<file path="config.mk">
export PLATFORM = ihp-sg13g2
export DESIGN_NAME = iomem_gpio
export DESIGN_NICKNAME = d
export VERILOG_FILES = /design/src/rtl/iomem_gpio_pkg.sv /design/src/rtl/iomem_gpio_sync.sv /design/src/rtl/iomem_gpio.sv
export SDC_FILE = /design/constraint.sdc
export NUM_CORES = 1
export LEC_CHECK = 0
export BUFFER_PORTS_ARGS = -buffer_cell sg13g2_buf_2
export CAP_MARGIN = 10
export CELL_PAD_IN_SITES_DETAIL_PLACEMENT = 0
export CELL_PAD_IN_SITES_GLOBAL_PLACEMENT = 1
export CORE_MARGIN = 20
export CORE_UTILIZATION = 37
export DETAILED_ROUTE_END_ITERATION = 10
export GPL_TIMING_DRIVEN = 0
export PLACE_DENSITY = 0.77
export SKIP_LAST_GASP = 1
export SYNTH_ARGS = -nofsm -noshare
export SYNTH_HDL_FRONTEND = slang
export SYNTH_HIERARCHICAL = 1
export SYNTH_SLANG_ARGS = --single-unit
</file>
<file path="constraint.sdc">
create_clock -name clk -period 1.4 [get_ports clk]
set_clock_uncertainty 0.1 [all_clocks]
set_input_delay 0.28 -clock clk [delete_from_list [all_inputs] [get_ports clk]]
set_output_delay 0.28 -clock clk [all_outputs]
set_load 0.02 [all_outputs]
</file>
<file path="src/rtl/iomem_gpio_pkg.sv">
// Shared definitions for the iomem GPIO peripheral: register map, window
// decode width, bus FSM states and byte-strobe helpers.
package iomem_gpio_pkg;

  localparam int         DECODE_W     = 8;
  localparam logic [7:0] OFF_DATA_OUT = 8'h00;
  localparam logic [7:0] OFF_DIR      = 8'h04;
  localparam logic [7:0] OFF_DATA_IN  = 8'h08;
  localparam logic [7:0] OFF_IRQ_EN   = 8'h0C;
  localparam logic [7:0] OFF_EDGE_SEL = 8'h10;
  localparam logic [7:0] OFF_IRQ_STAT = 8'h14;

  typedef enum logic {ST_IDLE, ST_ACK} bus_state_t;

  function automatic logic [31:0] byte_mask(input logic [3:0] wstrb);
    return {{8{wstrb[3]}}, {8{wstrb[2]}}, {8{wstrb[1]}}, {8{wstrb[0]}}};
  endfunction

  function automatic logic [31:0] merge_wstrb(input logic [31:0] cur,
                                              input logic [31:0] wdata,
                                              input logic [3:0]  wstrb);
    logic [31:0] m;
    m = byte_mask(wstrb);
    return (cur & ~m) | (wdata & m);
  endfunction

endpackage

</file>
<file path="src/rtl/iomem_gpio_sync.sv">
// Two-flop synchroniser for asynchronous GPIO pin inputs.
module gpio_sync #(
  parameter int WIDTH = 8
) (
  input  logic             clk,
  input  logic             resetn,
  input  logic [WIDTH-1:0] i_d,
  output logic [WIDTH-1:0] o_q
);

  logic [WIDTH-1:0] r_sync1;
  logic [WIDTH-1:0] r_sync2;

  always_ff @(posedge clk) begin
    if (!resetn) begin
      r_sync1 <= '0;
      r_sync2 <= '0;
    end else begin
      r_sync1 <= i_d;
      r_sync2 <= r_sync1;
    end
  end

  assign o_q = r_sync2;

endmodule

</file>
<file path="src/rtl/iomem_gpio.sv">
// Memory-mapped GPIO on the iomem bus: direction/output registers, synchronised
// inputs and per-pin edge interrupts; bus outputs are zero outside the window.
module iomem_gpio
  import iomem_gpio_pkg::*;
#(
  parameter int          WIDTH     = 8,
  parameter logic [31:0] BASE_ADDR = 32'h0300_0000
) (
  input  logic             clk,
  input  logic             resetn,
  input  logic             iomem_valid,
  output logic             iomem_ready,
  input  logic [31:0]      iomem_addr,
  input  logic [31:0]      iomem_wdata,
  input  logic [3:0]       iomem_wstrb,
  output logic [31:0]      iomem_rdata,
  input  logic [WIDTH-1:0] gpio_in,
  output logic [WIDTH-1:0] gpio_out,
  output logic [WIDTH-1:0] gpio_oe,
  output logic             irq
);

  bus_state_t       r_state;
  logic             r_ready;
  logic [31:0]      r_rdata;
  logic [WIDTH-1:0] r_out, r_dir, r_en, r_esel, r_stat, r_prev;

  logic [WIDTH-1:0] w_din, w_edge, w_set, w_clr;
  logic [7:0]       w_off;
  logic             w_hit, w_sel, w_wr;
  logic [31:0]      w_cur, w_merge, w_clr32;
  logic             w_unused;

  function automatic logic [31:0] ext(input logic [WIDTH-1:0] v);
    logic [31:0] r;
    r = '0;
    r[WIDTH-1:0] = v;
    return r;
  endfunction

  gpio_sync #(.WIDTH(WIDTH)) u_sync (
    .clk    (clk),
    .resetn (resetn),
    .i_d    (gpio_in),
    .o_q    (w_din)
  );

  assign w_off = {iomem_addr[7:2], 2'b00};
  assign w_hit = (iomem_addr[31:DECODE_W] == BASE_ADDR[31:DECODE_W]);
  assign w_sel = iomem_valid && w_hit && !r_ready && (r_state == ST_IDLE);
  assign w_wr  = w_sel && (|iomem_wstrb);

  always_comb begin
    w_cur = '0;
    case (w_off)
      OFF_DATA_OUT: w_cur = ext(r_out);
      OFF_DIR:      w_cur = ext(r_dir);
      OFF_DATA_IN:  w_cur = ext(w_din);
      OFF_IRQ_EN:   w_cur = ext(r_en);
      OFF_EDGE_SEL: w_cur = ext(r_esel);
      OFF_IRQ_STAT: w_cur = ext(r_stat);
      default:      w_cur = '0;
    endcase
  end

  assign w_merge = merge_wstrb(w_cur, iomem_wdata, iomem_wstrb);
  assign w_clr32 = iomem_wdata & byte_mask(iomem_wstrb);
  assign w_clr   = (w_wr && (w_off == OFF_IRQ_STAT)) ? w_clr32[WIDTH-1:0] : '0;

  // Edge polarity per pin; a set in the same cycle as a W1C clear wins.
  assign w_edge = ((w_din & ~r_prev) & r_esel) | ((~w_din & r_prev) & ~r_esel);
  assign w_set  = w_edge & r_en;

  always_ff @(posedge clk) begin
    if (!resetn) begin
      r_state <= ST_IDLE;
      r_ready <= 1'b0;
      r_rdata <= '0;
      r_out   <= '0;
      r_dir   <= '0;
      r_en    <= '0;
      r_esel  <= '0;
      r_stat  <= '0;
      r_prev  <= '0;
    end else begin
      r_prev <= w_din;
      r_stat <= (r_stat & ~w_clr) | w_set;
      case (r_state)
        ST_IDLE: begin
          if (w_sel) begin
            r_ready <= 1'b1;
            r_rdata <= (|iomem_wstrb) ? 32'h0 : w_cur;
            r_state <= ST_ACK;
            if (w_wr) begin
              case (w_off)
                OFF_DATA_OUT: r_out  <= w_merge[WIDTH-1:0];
                OFF_DIR:      r_dir  <= w_merge[WIDTH-1:0];
                OFF_IRQ_EN:   r_en   <= w_merge[WIDTH-1:0];
                OFF_EDGE_SEL: r_esel <= w_merge[WIDTH-1:0];
                default: ;
              endcase
            end
          end
        end
        ST_ACK: begin
          r_ready <= 1'b0;
          r_rdata <= '0;
          r_state <= ST_IDLE;
        end
        default: begin
          r_ready <= 1'b0;
          r_rdata <= '0;
          r_state <= ST_IDLE;
        end
      endcase
    end
  end

  assign iomem_ready = r_ready;
  assign iomem_rdata = r_rdata;
  assign gpio_out    = r_out;
  assign gpio_oe     = r_dir;
  assign irq         = |r_stat;

  assign w_unused = ^{iomem_addr[1:0], w_merge, w_clr32};

endmodule

</file>
<file path="ihp-sg13g2_excerpts/config.mk">
# Excerpt of ihp-sg13g2/config.mk
# A value set with ?= is a default, which the design's own settings replace.
export DONT_USE_CELLS += \
sg13g2_lgcp_1 \
sg13g2_sighold \
sg13g2_slgcp_1 \
sg13g2_dfrbp_2
export IO_PLACER_V ?= Metal2
export IO_PLACER_H ?= Metal3
export MIN_ROUTING_LAYER    ?= Metal2
export MAX_ROUTING_LAYER    ?= Metal5
</file>
<file path="ihp-sg13g2_excerpts/tech.lef">
# Excerpt of ihp-sg13g2/lef/sg13g2_tech.lef
LAYER Metal2
  TYPE ROUTING ;
  DIRECTION VERTICAL ;
  PITCH 0.48 ;
  WIDTH 0.20 ;
END Metal2
LAYER Metal3
  TYPE ROUTING ;
  DIRECTION HORIZONTAL ;
  PITCH 0.42 ;
  WIDTH 0.20 ;
END Metal3
LAYER Metal4
  TYPE ROUTING ;
  DIRECTION VERTICAL ;
  PITCH 0.48 ;
  WIDTH 0.20 ;
END Metal4
LAYER Metal5
  TYPE ROUTING ;
  DIRECTION HORIZONTAL ;
  PITCH 0.42 ;
  WIDTH 0.20 ;
END Metal5
# Excerpt of ihp-sg13g2/lef/sg13g2_stdcell.lef
SITE CoreSite
  CLASS CORE ;
  SIZE 0.48 BY 3.78 ;
END CoreSite
</file>
<file path="ihp-sg13g2_excerpts/setRC.tcl">
# Excerpt of ihp-sg13g2/setRC.tcl
# kohm/um and pF/um, for estimates until the routed wires are extracted.
set_layer_rc -layer Metal2 -resistance 2.53519E-03 -capacitance 1.69121E-04
set_layer_rc -layer Metal3 -resistance 1.54329E-03 -capacitance 1.82832E-04
set_layer_rc -layer Metal4 -resistance 6.31424E-04 -capacitance 1.66454E-04
set_layer_rc -layer Metal5 -resistance 6.84051E-04 -capacitance 8.57431E-05
set_wire_rc -signal -resistance 2.07259E-03 -capacitance 1.73072E-04
set_wire_rc -clock -resistance 2.48603E-03 -capacitance 1.44812E-04
</file>
<file path="ihp-sg13g2_excerpts/cells.lib">
/* An excerpt, not the whole library; the values are those that the flow read. It holds, for a
   selection of cell families, the type with the most instances after synthesis of the first run. It
   also covers part of the worst setup path after synthesis of the first run. Delay tables are given
   for some arcs of that path. Further tables are examples, with their first few index points only.
   Other cells, attributes and tables are omitted. */
/* ihp-sg13g2/lib/sg13g2_stdcell_typ_1p20V_25C.lib */
library (sg13g2_stdcell_typ_1p20V_25C) {
  delay_model : table_lookup;
  capacitive_load_unit (1,pf);
  leakage_power_unit : "1pW";
  time_unit : "1ns";
  voltage_unit : "1V";
  input_threshold_pct_fall : 50;
  input_threshold_pct_rise : 50;
  nom_temperature : 25;
  nom_voltage : 1.2;
  output_threshold_pct_fall : 50;
  output_threshold_pct_rise : 50;
  slew_lower_threshold_pct_fall : 20;
  slew_lower_threshold_pct_rise : 20;
  slew_upper_threshold_pct_fall : 80;
  slew_upper_threshold_pct_rise : 80;
  operating_conditions (sg13g2_stdcell_typ_1p20V_25C) {
    process : 1;
    temperature : 25;
    voltage : 1.2;
  }
  lu_table_template (TIMING_DELAY_7x7ds1) {
    variable_1 : input_net_transition;
    variable_2 : total_output_net_capacitance;
  }
  power_lut_template (passive_POWER_7x1ds1) {
    variable_1 : input_transition_time;
  }
  cell (sg13g2_a21oi_1) {
    area : 9.072;
    cell_leakage_power : 114.477;
    pin (Y) {
      direction : "output";
      function : "!((A1*A2)+B1)";
      max_capacitance : 0.3;
    }
    pin (A1) {
      direction : "input";
      capacitance : 0.00301392;
    }
    pin (A2) {
      direction : "input";
      capacitance : 0.00304949;
    }
    pin (B1) {
      direction : "input";
      capacitance : 0.00287829;
    }
  }
  cell (sg13g2_and2_1) {
    area : 9.072;
    cell_leakage_power : 137.61;
    pin (X) {
      direction : "output";
      function : "(A*B)";
      max_capacitance : 0.3;
    }
    pin (A) {
      direction : "input";
      capacitance : 0.00254256;
    }
    pin (B) {
      direction : "input";
      capacitance : 0.00253612;
    }
  }
  cell (sg13g2_buf_1) {
    area : 7.2576;
    cell_leakage_power : 110.317;
    pin (X) {
      direction : "output";
      function : "A";
      max_capacitance : 0.3;
    }
    pin (A) {
      direction : "input";
      capacitance : 0.00226339;
    }
  }
  cell (sg13g2_dfrbpq_1) {
    area : 48.9888;
    cell_leakage_power : 510.516;
    pin (Q) {
      direction : "output";
      function : "IQ";
      max_capacitance : 0.3;
    }
    pin (CLK) {
      direction : "input";
      capacitance : 0.00276968;
      internal_power () {
        rise_power (passive_POWER_7x1ds1) {
          index_1 ("0.0186, 0.0966");
          values ( \
            "0.0110468, 0.0106605" \
          );
        }
      }
    }
    pin (D) {
      direction : "input";
      capacitance : 0.00141962;
    }
    pin (RESET_B) {
      direction : "input";
      capacitance : 0.00508666;
    }
    ff (IQ,IQN) {
      clear : "RESET_B'";
      clocked_on : "CLK";
      next_state : "D";
    }
  }
  cell (sg13g2_nand4_1) {
    area : 10.8864;
    pin (Y) {
      direction : "output";
      function : "!(A*B*C*D)";
      max_capacitance : 0.3;
      timing () {
        related_pin : "D";
        timing_sense : negative_unate;
        timing_type : combinational;
        cell_fall (TIMING_DELAY_7x7ds1) {
          index_1 ("0.0186, 0.0966, 0.174, 0.3294, 0.6408, 1.263, 2.5074");
          index_2 ("0.001, 0.0234, 0.039, 0.0648, 0.108, 0.18, 0.3");
          values ( \
            "0.0829563, 0.26089, 0.383439, 0.585524, 0.924268, 1.4886, 2.429", \
            "0.108794, 0.289985, 0.412895, 0.615797, 0.954387, 1.51909, 2.45905", \
            "0.1265, 0.313436, 0.436884, 0.639755, 0.978807, 1.54337, 2.48389", \
            "0.15249, 0.354015, 0.480567, 0.684932, 1.02435, 1.58912, 2.53059", \
            "0.187634, 0.422377, 0.557601, 0.77073, 1.11463, 1.68012, 2.62139", \
            "0.228723, 0.531543, 0.685669, 0.918641, 1.28188, 1.86062, 2.80524", \
            "0.284925, 0.693449, 0.885356, 1.15815, 1.56272, 2.18255, 3.1595" \
          );
        }
      }
    }
    pin (A) {
      direction : "input";
      capacitance : 0.00287103;
    }
    pin (B) {
      direction : "input";
      capacitance : 0.00301034;
    }
    pin (C) {
      direction : "input";
      capacitance : 0.00302907;
    }
    pin (D) {
      direction : "input";
      capacitance : 0.00299934;
    }
  }
  cell (sg13g2_nor2b_1) {
    area : 9.072;
    pin (Y) {
      direction : "output";
      function : "!(A+!B_N)";
      max_capacitance : 0.3;
      timing () {
        related_pin : "B_N";
        timing_sense : positive_unate;
        timing_type : combinational;
        cell_rise (TIMING_DELAY_7x7ds1) {
          index_1 ("0.0186, 0.0966, 0.174, 0.3294, 0.6408, 1.263, 2.5074");
          index_2 ("0.001, 0.0234, 0.039, 0.0648, 0.108, 0.18, 0.3");
          values ( \
            "0.0718906, 0.203199, 0.292994, 0.441362, 0.689935, 1.10338, 1.79305", \
            "0.105429, 0.236985, 0.327056, 0.475574, 0.724119, 1.13847, 1.82787", \
            "0.126989, 0.258726, 0.348764, 0.49739, 0.746092, 1.15988, 1.85035", \
            "0.15766, 0.290193, 0.380441, 0.529099, 0.777586, 1.19165, 1.88131", \
            "0.199678, 0.335331, 0.425212, 0.574097, 0.822785, 1.23694, 1.92687", \
            "0.257633, 0.399417, 0.489182, 0.638048, 0.887326, 1.3009, 1.99071", \
            "0.33249, 0.488753, 0.578974, 0.728364, 0.977157, 1.39116, 2.08124" \
          );
        }
      }
    }
    pin (A) {
      direction : "input";
      capacitance : 0.00292348;
    }
    pin (B_N) {
      direction : "input";
      capacitance : 0.00226593;
    }
  }
  cell (sg13g2_o21ai_1) {
    area : 9.072;
    cell_leakage_power : 126.64;
    pin (Y) {
      direction : "output";
      function : "!((A1+A2)*B1)";
      max_capacitance : 0.3;
    }
    pin (A1) {
      direction : "input";
      capacitance : 0.00337155;
    }
    pin (A2) {
      direction : "input";
      capacitance : 0.0033406;
    }
    pin (B1) {
      direction : "input";
      capacitance : 0.00320963;
    }
  }
  cell (sg13g2_or3_1) {
    area : 12.7008;
    pin (X) {
      direction : "output";
      function : "(A+B+C)";
      max_capacitance : 0.3;
      timing () {
        related_pin : "B";
        timing_sense : positive_unate;
        timing_type : combinational;
        cell_fall (TIMING_DELAY_7x7ds1) {
          index_1 ("0.0186, 0.0966, 0.174, 0.3294, 0.6408, 1.263, 2.5074");
          index_2 ("0.001, 0.0234, 0.039, 0.0648, 0.108, 0.18, 0.3");
          values ( \
            "0.128107, 0.203094, 0.240933, 0.300179, 0.396809, 0.556906, 0.823261", \
            "0.156272, 0.231527, 0.269774, 0.328907, 0.425563, 0.585704, 0.852069", \
            "0.177169, 0.254006, 0.292505, 0.351961, 0.448708, 0.608977, 0.87564", \
            "0.209146, 0.28931, 0.328312, 0.388304, 0.485781, 0.645965, 0.91237", \
            "0.253286, 0.340232, 0.380473, 0.440705, 0.538595, 0.699444, 0.966367", \
            "0.31122, 0.411361, 0.453286, 0.516435, 0.613602, 0.774322, 1.04102", \
            "0.38955, 0.50993, 0.557556, 0.623937, 0.725409, 0.886033, 1.15326" \
          );
        }
      }
    }
    pin (A) {
      direction : "input";
      capacitance : 0.00259423;
    }
    pin (B) {
      direction : "input";
      capacitance : 0.00252763;
    }
    pin (C) {
      direction : "input";
      capacitance : 0.00240308;
    }
  }
}
</file>
# ---- The excerpt's cells in the synthesized netlist of the first run
# cell n area_um2
set synth_cell_usage {}
lappend synth_cell_usage {dfrbpq_1 74 3625.2}
lappend synth_cell_usage {o21ai_1 71 644.1}
lappend synth_cell_usage {and2_1 57 517.1}
lappend synth_cell_usage {a21oi_1 40 362.9}
lappend synth_cell_usage {buf_1 38 275.8}
lappend synth_cell_usage {nand4_1 12 130.6}
lappend synth_cell_usage {nor2b_1 6 54.4}
lappend synth_cell_usage {or3_1 2 25.4}
lappend synth_cell_usage {{other types (19)} 135 1619.9}
lappend synth_cell_usage {total 435 7255.4}

# ---- Cell delays on the worst setup path before layout of the first run
# Ideal clock, no wire load.
dict set report synth_path_start {
  path_type {input -> register}
  input_arrival_ns 0.2800
}
# cell arc edges in_slew_ns fanout output_load_pF arc_delay_ns t_out_ns
set synth_arcs {}
lappend synth_arcs {nor2b_1 {B_N to Y} {rise to rise} 0.0000 1 0.0031 0.0763 0.3563}
lappend synth_arcs {nand4_1 {D to Y} {rise to fall} 0.0447 2 0.0082 0.1491 0.5054}
lappend synth_arcs {or4_1 {B to X} {fall to fall} 0.1290 1 0.0026 0.2223 0.7278}
lappend synth_arcs {buf_2 {A to X} {fall to fall} 0.0412 5 0.0138 0.0888 0.8166}
lappend synth_arcs {or3_1 {B to X} {fall to fall} 0.0349 1 0.0036 0.1425 0.9591}
lappend synth_arcs {buf_4 {A to X} {fall to fall} 0.0364 8 0.0254 0.0879 1.0470}
lappend synth_arcs {o21ai_1 {A1 to Y} {fall to rise} 0.0346 1 0.0014 0.0756 1.1226}
dict set report synth_capture {
  arrival_ns 1.1226
  t_required_ns 1.1720
  setup_slack_ns 0.0494
}

==> results of run 1 <==
==> metrics by stage <==
stage | std cells | area (um2) | hold WS (ns) | setup TNS [ns] | power (mW)
floorplan | 530 | 7950 | 0.149 | 0 | 3.09
finish | 662 | 10000 | 0.0348 | 0 | 5.64
global route | 662 | 10000 | 0.00931 | -0.700 | 5.79
global placement | 606 | 8630 | 0.151 | -12.32 | 3.18
detailed placement | 630 | 8810 | 0.151 | -33.08 | 3.20
CTS | 658 | 9810 | 0.0211 | 0 | 5.66
==> sequential cells by signal (all words and copies together) (netlist names) <==
signal / cells
u_sync/o_q: 8
r_prev: 8
iomem_rdata: 8
u_sync/r_sync1: 8
iomem_ready: 1
r_en: 8
r_stat: 8
gpio_out: 8
r_state: 1
gpio_oe: 8
r_esel: 8
==> logic make-up (layout without fill, tap and decap cells) <==
logic type	after synthesis	after routing	synth area share (%)
compound gates	120	120	15.2
simple gates	140	140	18.3
flops	74	74	50.0
buf+inv	74	206	8.03
other cells	3	98	0.300
mux	24	24	8.20
==> layout make-up <==
type	count	area, um2	share of cell area [%]
tie	98	711	7.08
timing repair buffer	110	1150	11.5
buffer	56	553	5.51
clock buffer	17	749	7.46
multi-input combinational	284	3120	31.1
clock inverter	6	32.7	0.325
sequential	74	3630	36.1
inverter	17	92.5	0.921
==> routing by layer <==
layer,global-route usage (%),part of all wire (%)
Metal2,18.9,48
Metal3,13.3,46
Metal4,0.468,5.6
Metal5,0,0.12
==> how the worst max path moves through the flow <==
stage                        startpoint     endpoint  slack (ns)  depth (start not counted)
after detailed placement  iomem_addr[2]    r_stat[5]       -0.81                          9
after floorplan             iomem_valid    r_esel[7]        0.05                          7
final                     iomem_addr[2]  gpio_out[2]       0.005                          8
after global routing            r_state   gpio_oe[6]       -0.07                         10
after global placement    iomem_addr[4]  gpio_out[7]       -0.37                          7
after CTS                 iomem_addr[4]  gpio_out[7]       0.006                          9
==> power groups by stage <==
stage / Clock [mW] / Sequential, mW / Combinational [mW]
2_1_floorplan: 0 / 2.92 / 0.170
3_3_place_gp: 0 / 2.92 / 0.258
3_5_place_dp: 0 / 2.92 / 0.275
4_1_cts: 2.48 / 2.90 / 0.282
5_1_grt: 2.57 / 2.90 / 0.323
6_report: 2.45 / 2.90 / 0.296
==> placed cells by master (no fill, tap or decap), types with 2 or more instances in the layout <==
cell / count
buf_2: 90
tiehi: 74
dfrbpq_1: 72
o21ai_1: 71
and2_1: 57
buf_1: 48
a21oi_1: 31
nand2_1: 27
tielo: 24
inv_1: 23
buf_4: 18
buf_16: 18
nand4_1: 12
mux2_1: 11
a22oi_1: 9
buf_8: 9
a21oi_2: 9
mux4_1: 8
nor3_1: 8
and3_1: 7
nor4_1: 5
nor4_2: 5
nor2b_1: 5
mux2_2: 5
nor2_1: 3
nor2_2: 2
or3_1: 2
nand3_1: 2
dfrbpq_2: 2
==> timing repair <==
action / 4_1_cts / 5_1_grt
resized for setup: 32 / 35
setup buffers: 6 / 4
gates cloned: 0 / 0
setup endpoints to repair: 55 / 43
pin swaps: 4 / 17
==> flow_summary.json, run 1 <==
{
  "timing.final.ws_setup_ns": 0.00479,
  "cap_viol_max_count": 0,
  "viasPerCell": 5.64,
  "antenna_found_initial": 0,
  "fin_util_pct": 52.8,
  "cp-end-kind": "flip-flop",
  "grt_max_degree": 17,
  "slowest_stage": "mux2_2",
  "hold_end": "u_sync/r_sync1[6]",
  "power_density_nw_per_um2": 562,
  "overflow": 0,
  "path_buf_inv": 4,
  "vias": 3735,
  "hpwl_um": 14400,
  "drive_above_1_share_pct": 24.3,
  "drv_fanout": 1,
  "fin_crit_sh_pct": 99.7,
  "wl_per_cell_um": 29.2,
  "synthTopCellsByArea": "dfrbpq_1 50%, o21ai_1 8.9%, and2_1 7.1%",
  "status": "finished with violations",
  "clockBufferDepth": 2,
  "wl_metal4_um": 1090,
  "htreeDepth": 4,
  "power_frac_comb_pct": 5.2,
  "insertion_delay_ns": 0.29,
  "areaGrowthSynthToFinish_pct": 38.4,
  "cts_buffers": 17,
  "drt-initial-drc-count": 208,
  "cp-start-kind": "primary input",
  "required_ns": 1.47,
  "die_w_um": 180,
  "fin_crit_ns": 1.40,
  "cts_tree": "done",
  "hold_depth": 2,
  "drtAntennaViolNets": 0,
  "ys_types": 27,
  "critPathMostFrequentCell": "buf_4",
  "rsz0062_at_grt": "yes",
  "drc": 0,
  "leakage_nw": 626,
  "crit_chain": "buf_4 > buf_4 > buf_2 > buf_4 > mux2_1 > a22oi_1 > mux2_2 > o21ai_1",
  "syn_avg_cell_area_um2": 16.7,
  "critPathArrivalTime_ns": 1.47,
  "placeableCoreArea_um2": 19000,
  "yosys.area.top_type_share_pct": 50.0,
  "setup_viol": 0,
  "cp_max_fo": 8,
  "portBuffers": 76,
  "pre_cts_ws_ns": -0.807,
  "switching_share_pct": 16.0,
  "taps": 0,
  "syn-instance-count": 435,
  "track_usage_pct": 8.00,
  "hold_violations": 0,
  "dr_wl_metal3_um": 8920,
  "clock_sinks": 74,
  "wl_metal2_um": 9280,
  "timing.fmax_mhz": 717,
  "final_nets": 737,
  "rr_startpoint": "r_state",
  "yosysTopAreaCell": "dfrbpq_1",
  "ys_seq_area_share_pct": 50.0,
  "clock_power_share_pct": 43.4,
  "ys_warn_count": 4,
  "io_pins": 129,
  "worst-slew-pin-transition_ns": 0.304,
  "synth_common_cells": "74 x dfrbpq_1, 71 x o21ai_1, 57 x and2_1, 40 x a21oi_1, 38 x buf_1",
  "synth_most_common_cell": "dfrbpq_1",
  "gp_congestion": 0.575,
  "synth_seq_cells": 74,
  "r2r_end": "gpio_oe[6]",
  "critPathTopFamily": "buffers and inverters",
  "drt_wl_total_um": 19300,
  "fp.dieArea_um2": 32400,
  "fillerInstances": 1073,
  "clk_pin_slew_ns": 0.03,
  "hold_path_startpoint": "gpio_in[6]",
  "critPathMaxStageDelay_ns": 0.20,
  "r2r_setup_slack_ns": 0.01,
  "cell_internal_pwr_mw": 4.74,
  "row_count": 36,
  "die_h_um": 180,
  "syn_area_um2": 7260,
  "n_antenna_cell": 0,
  "initial_core_util_pct": 38.2,
  "cts-root-buf": "buf_8",
  "dr.pass1.iters": 4,
  "seqPwrFrac_pct": 51.4,
  "violations": "max-fanout violations",
  "grt_pass1_wl_um": 28400,
  "hp-class": "primary input to flip-flop",
  "maxSlewViolCount": 0,
  "slew_headroom_pct": 87.9,
  "worst-setup-path-type": "primary input to flip-flop",
  "synthFlopType": "dfrbpq_1",
  "irDropWorstVdd_mv": 9.71,
  "worst_r2r_path_depth": 10,
  "grt_pass1_vias": 3706,
  "cts_hold_repair.buffers": 0,
  "p_sw_mw": 0.902
}
Note: power is estimated with default switching activity, not from simulation.
==> run 2, diff against run 1 <==
--- a/config.mk
+++ b/config.mk
@@ -5,15 +5,16 @@
 export SDC_FILE = /design/constraint.sdc
 export NUM_CORES = 1
 export LEC_CHECK = 0
-export BUFFER_PORTS_ARGS = -buffer_cell sg13g2_buf_2
+export ABC_AREA = 1
 export CAP_MARGIN = 10
 export CELL_PAD_IN_SITES_DETAIL_PLACEMENT = 0
 export CELL_PAD_IN_SITES_GLOBAL_PLACEMENT = 1
 export CORE_MARGIN = 20
-export CORE_UTILIZATION = 37
+export CORE_UTILIZATION = 41
 export DETAILED_ROUTE_END_ITERATION = 10
+export DONT_BUFFER_PORTS = 1
 export GPL_TIMING_DRIVEN = 0
-export PLACE_DENSITY = 0.77
+export PLACE_DENSITY = 0.75
 export SKIP_LAST_GASP = 1
 export SYNTH_ARGS = -nofsm -noshare
 export SYNTH_HDL_FRONTEND = slang
==> run 2 against run 1 <==
Effect of this change:
- the run ends with max-fanout violations, negative setup slack unresolved
- design area decreased by 5.5%
- first-iteration DRC count is 6.7% higher
- sequential share of layout area grew 2.1 points
- die area is 5.2% lower
- critical path type is now flip-flop to flip-flop
- largest power group unchanged
==> flow_summary.json, run 2 <==
{
  "yosysTopAreaCell": "dfrbpq_1",
  "synthFlopType": "dfrbpq_1",
  "taps": 0,
  "final_cell_mix": "74 x nand2_1, 74 x tiehi, 72 x dfrbpq_1",
  "worst-slew-pin-transition_ns": 0.302,
  "grt_pass1_vias": 3746,
  "drt_wl_total_um": 17400,
  "irDropWorstVdd_mv": 10.2,
  "syn_avg_cell_area_um2": 13.8,
  "fp.dieArea_um2": 30700,
  "syn_area_um2": 7500,
  "synthTopCellsByArea": "dfrbpq_1 48%, nand2_1 7.3%, nor2_1 6.9%",
  "cp_max_fo": 8,
  "gr-max-usage-layer": "Metal2",
  "placeableCoreArea_um2": 17800,
  "clock_power_share_pct": 31.9,
  "setup_viol": 2,
  "drive_above_1_share_pct": 17.2,
  "track_usage_pct": 7.70,
  "grt_pass1_wl_um": 26000,
  "die_h_um": 175,
  "clockBufferDepth": 2,
  "fin_util_pct": 53.2,
  "overflow": 0,
  "gp_congestion": 0.561,
  "critPathMaxStageDelay_ns": 0.22,
  "clock_sinks": 74,
  "vias": 3693,
  "critPathArrivalTime_ns": 1.53,
  "maxSlewViolCount": 0,
  "hp-class": "primary input to flip-flop",
  "metal4_usage_pct": 0.192,
  "initial_core_util_pct": 42.0,
  "slowest_stage": "dfrbpq_2",
  "required_ns": 1.51,
  "finalNonFillerCells": 710,
  "place_area_um2": 8330,
  "p_sw_mw": 0.742,
  "insertion_delay_ns": 0.33,
  "synth_common_cells": "75 x nand2_1, 74 x dfrbpq_1, 71 x nor2_1, 66 x inv_1, 36 x a21oi_1",
  "drc": 0,
  "antenna_found_initial": 0,
  "ys_warn_count": 4,
  "drt-initial-drc-count": 222,
  "htreeDepth": 4,
  "dp.cells": 657,
  "grt_util_metal2_pct": 19.1,
  "synth_seq_cells": 74,
  "cp-start-kind": "flip-flop",
  "switching_share_pct": 16.2,
  "power_frac_comb_pct": 4.7,
  "pre_cts_ws_ns": -0.632,
  "fin_crit_sh_pct": 102,
  "cts-root-buf": "buf_4",
  "cell_internal_pwr_mw": 3.83,
  "slew_headroom_pct": 88.0,
  "dr.pass1.iters": 4,
  "p_total_mw": 4.57,
  "hold_slack_ns": 0.0512,
  "critPathTopFamily": "simple AND/OR/NAND/NOR gates",
  "worst_r2r_path_depth": 10,
  "grt_max_degree": 17,
  "path_depth": 10,
  "path_buf_inv": 2,
  "power_density_nw_per_um2": 482,
  "worst-setup-path-type": "flip-flop to flip-flop",
  "hpwl_um": 13800,
  "crit_chain": "nor2_2 > nand3_1 > nor2_2 > nand2_2 > nor2_2 > nand3_1 > buf_2 > buf_8 > a21oi_2 > nor2b_2",
  "yosys.area.top_type_share_pct": 48.3,
  "timing.fmax_mhz": 703,
  "cap_viol_max_count": 0,
  "rsz0062_at_grt": "yes",
  "cts_tree": "done",
  "fin_crit_ns": 1.42,
  "viasPerCell": 5.20,
  "n_antenna_cell": 0,
  "seqPwrFrac_pct": 63.3,
  "setup_tns_ns": -0.0338,
  "drtAntennaViolNets": 0,
  "synth_most_common_cell": "nand2_1",
  "clk_pin_slew_ns": 0.03,
  "hold_violations": 0,
  "cts_buffers": 17,
  "timing.final.ws_setup_ns": -0.0217,
  "ys_types": 27,
  "wl_per_cell_um": 24.4,
  "areaGrowthSynthToFinish_pct": 26.5,
  "stdcell_area_um2": 9490,
  "grt_use_metal3_pct": 12.3,
  "syn-instance-count": 543,
  "violations": "max-fanout violations, negative setup slack",
  "critPathMostFrequentCell": "nor2_2",
  "row_count": 35,
  "hold_depth": 3,
  "ys_seq_area_share_pct": 48.3,
  "final_nets": 785,
  "portBuffers": 0,
  "drv_fanout": 1,
  "cp-end-kind": "flip-flop",
  "status": "finished with violations",
  "fillerInstances": 1069,
  "leakage_nw": 558,
  "die_w_um": 175,
  "io_pins": 129
}
-- run 2: cell count changes after synthesis, sizes merged, moves of 20 or more --
cell | before | now
o21ai | 71 | 28
nor2 | 5 | 82
and2 | 57 | 2
inv | 17 | 78
nand2 | 28 | 86
nor2b | 6 | 28
nor3 | 8 | 35
nand3 | 2 | 22
-- run 2: power by group through the flow --
stage               registers, mW  clock network [mW]  logic (mW)
floorplan                    2.92                   0       0.143
global placement             2.92                   0       0.171
detailed placement           2.93                   0       0.183
CTS                          2.90                1.50       0.207
global route                 2.89                1.59       0.243
finish                       2.90                1.46       0.216
-- run 2: repair_timing --
item                                   CTS  global route
setup buffers                           12             6
setup endpoints to repair               47            47
hold buffers                            12             0
gates resized for setup                 37            37
pin swaps                                7            21
endpoints found under the hold margin   14             0
-- run 2: worst paths after layout --
check / end / start / slack (ns)
setup reg to reg: r_esel[6] / iomem_ready / -0.02
setup / recovery: r_esel[6] / iomem_ready / -0.02
hold / removal: r_esel[3] / resetn / 0.05
hold reg to reg: u_sync/o_q[0] / u_sync/r_sync1[0] / 0.15
-- run 2: per-layer routing --
metal | up-vias | wire (um)
Metal5 | - | 0
Metal4 | 0 | 801
Metal3 | 82 | 7900
Metal2 | 1620 | 8650
Metal1 | 1991 | -
-- run 2: worst register-to-register path: stages, from the launching register on --
cell and delay [ns]:
dfrbpq_2 0.22, nor2_2 0.06, nand3_1 0.08, nor2_2 0.09, nand2_2 0.07, nor2_2 0.12, nand3_1 0.15, buf_2 0.13
buf_8 0.10, a21oi_2 0.06, nor2b_2 0.12
-- run 2: kinds of logic after synthesis --
logic type      after synthesis  synth area share, %
flops                        74                 48.3
simple gates                283                 32.4
compound gates               64                 7.74
other cells                   3                0.290
buf+inv                     119                 11.2
-- run 2: layout make-up --
type | count | area (um2) | area share [%]
Sequential cell | 74 | 3630 | 38.2
Multi-Input combinational cell | 347 | 3190 | 33.6
Tie cell | 98 | 711 | 7.49
Timing Repair Buffer | 49 | 675 | 7.11
Inverter | 78 | 468 | 4.93
Buffer | 41 | 396 | 4.17
Clock buffer | 17 | 392 | 4.13
Clock inverter | 6 | 32.7 | 0.344
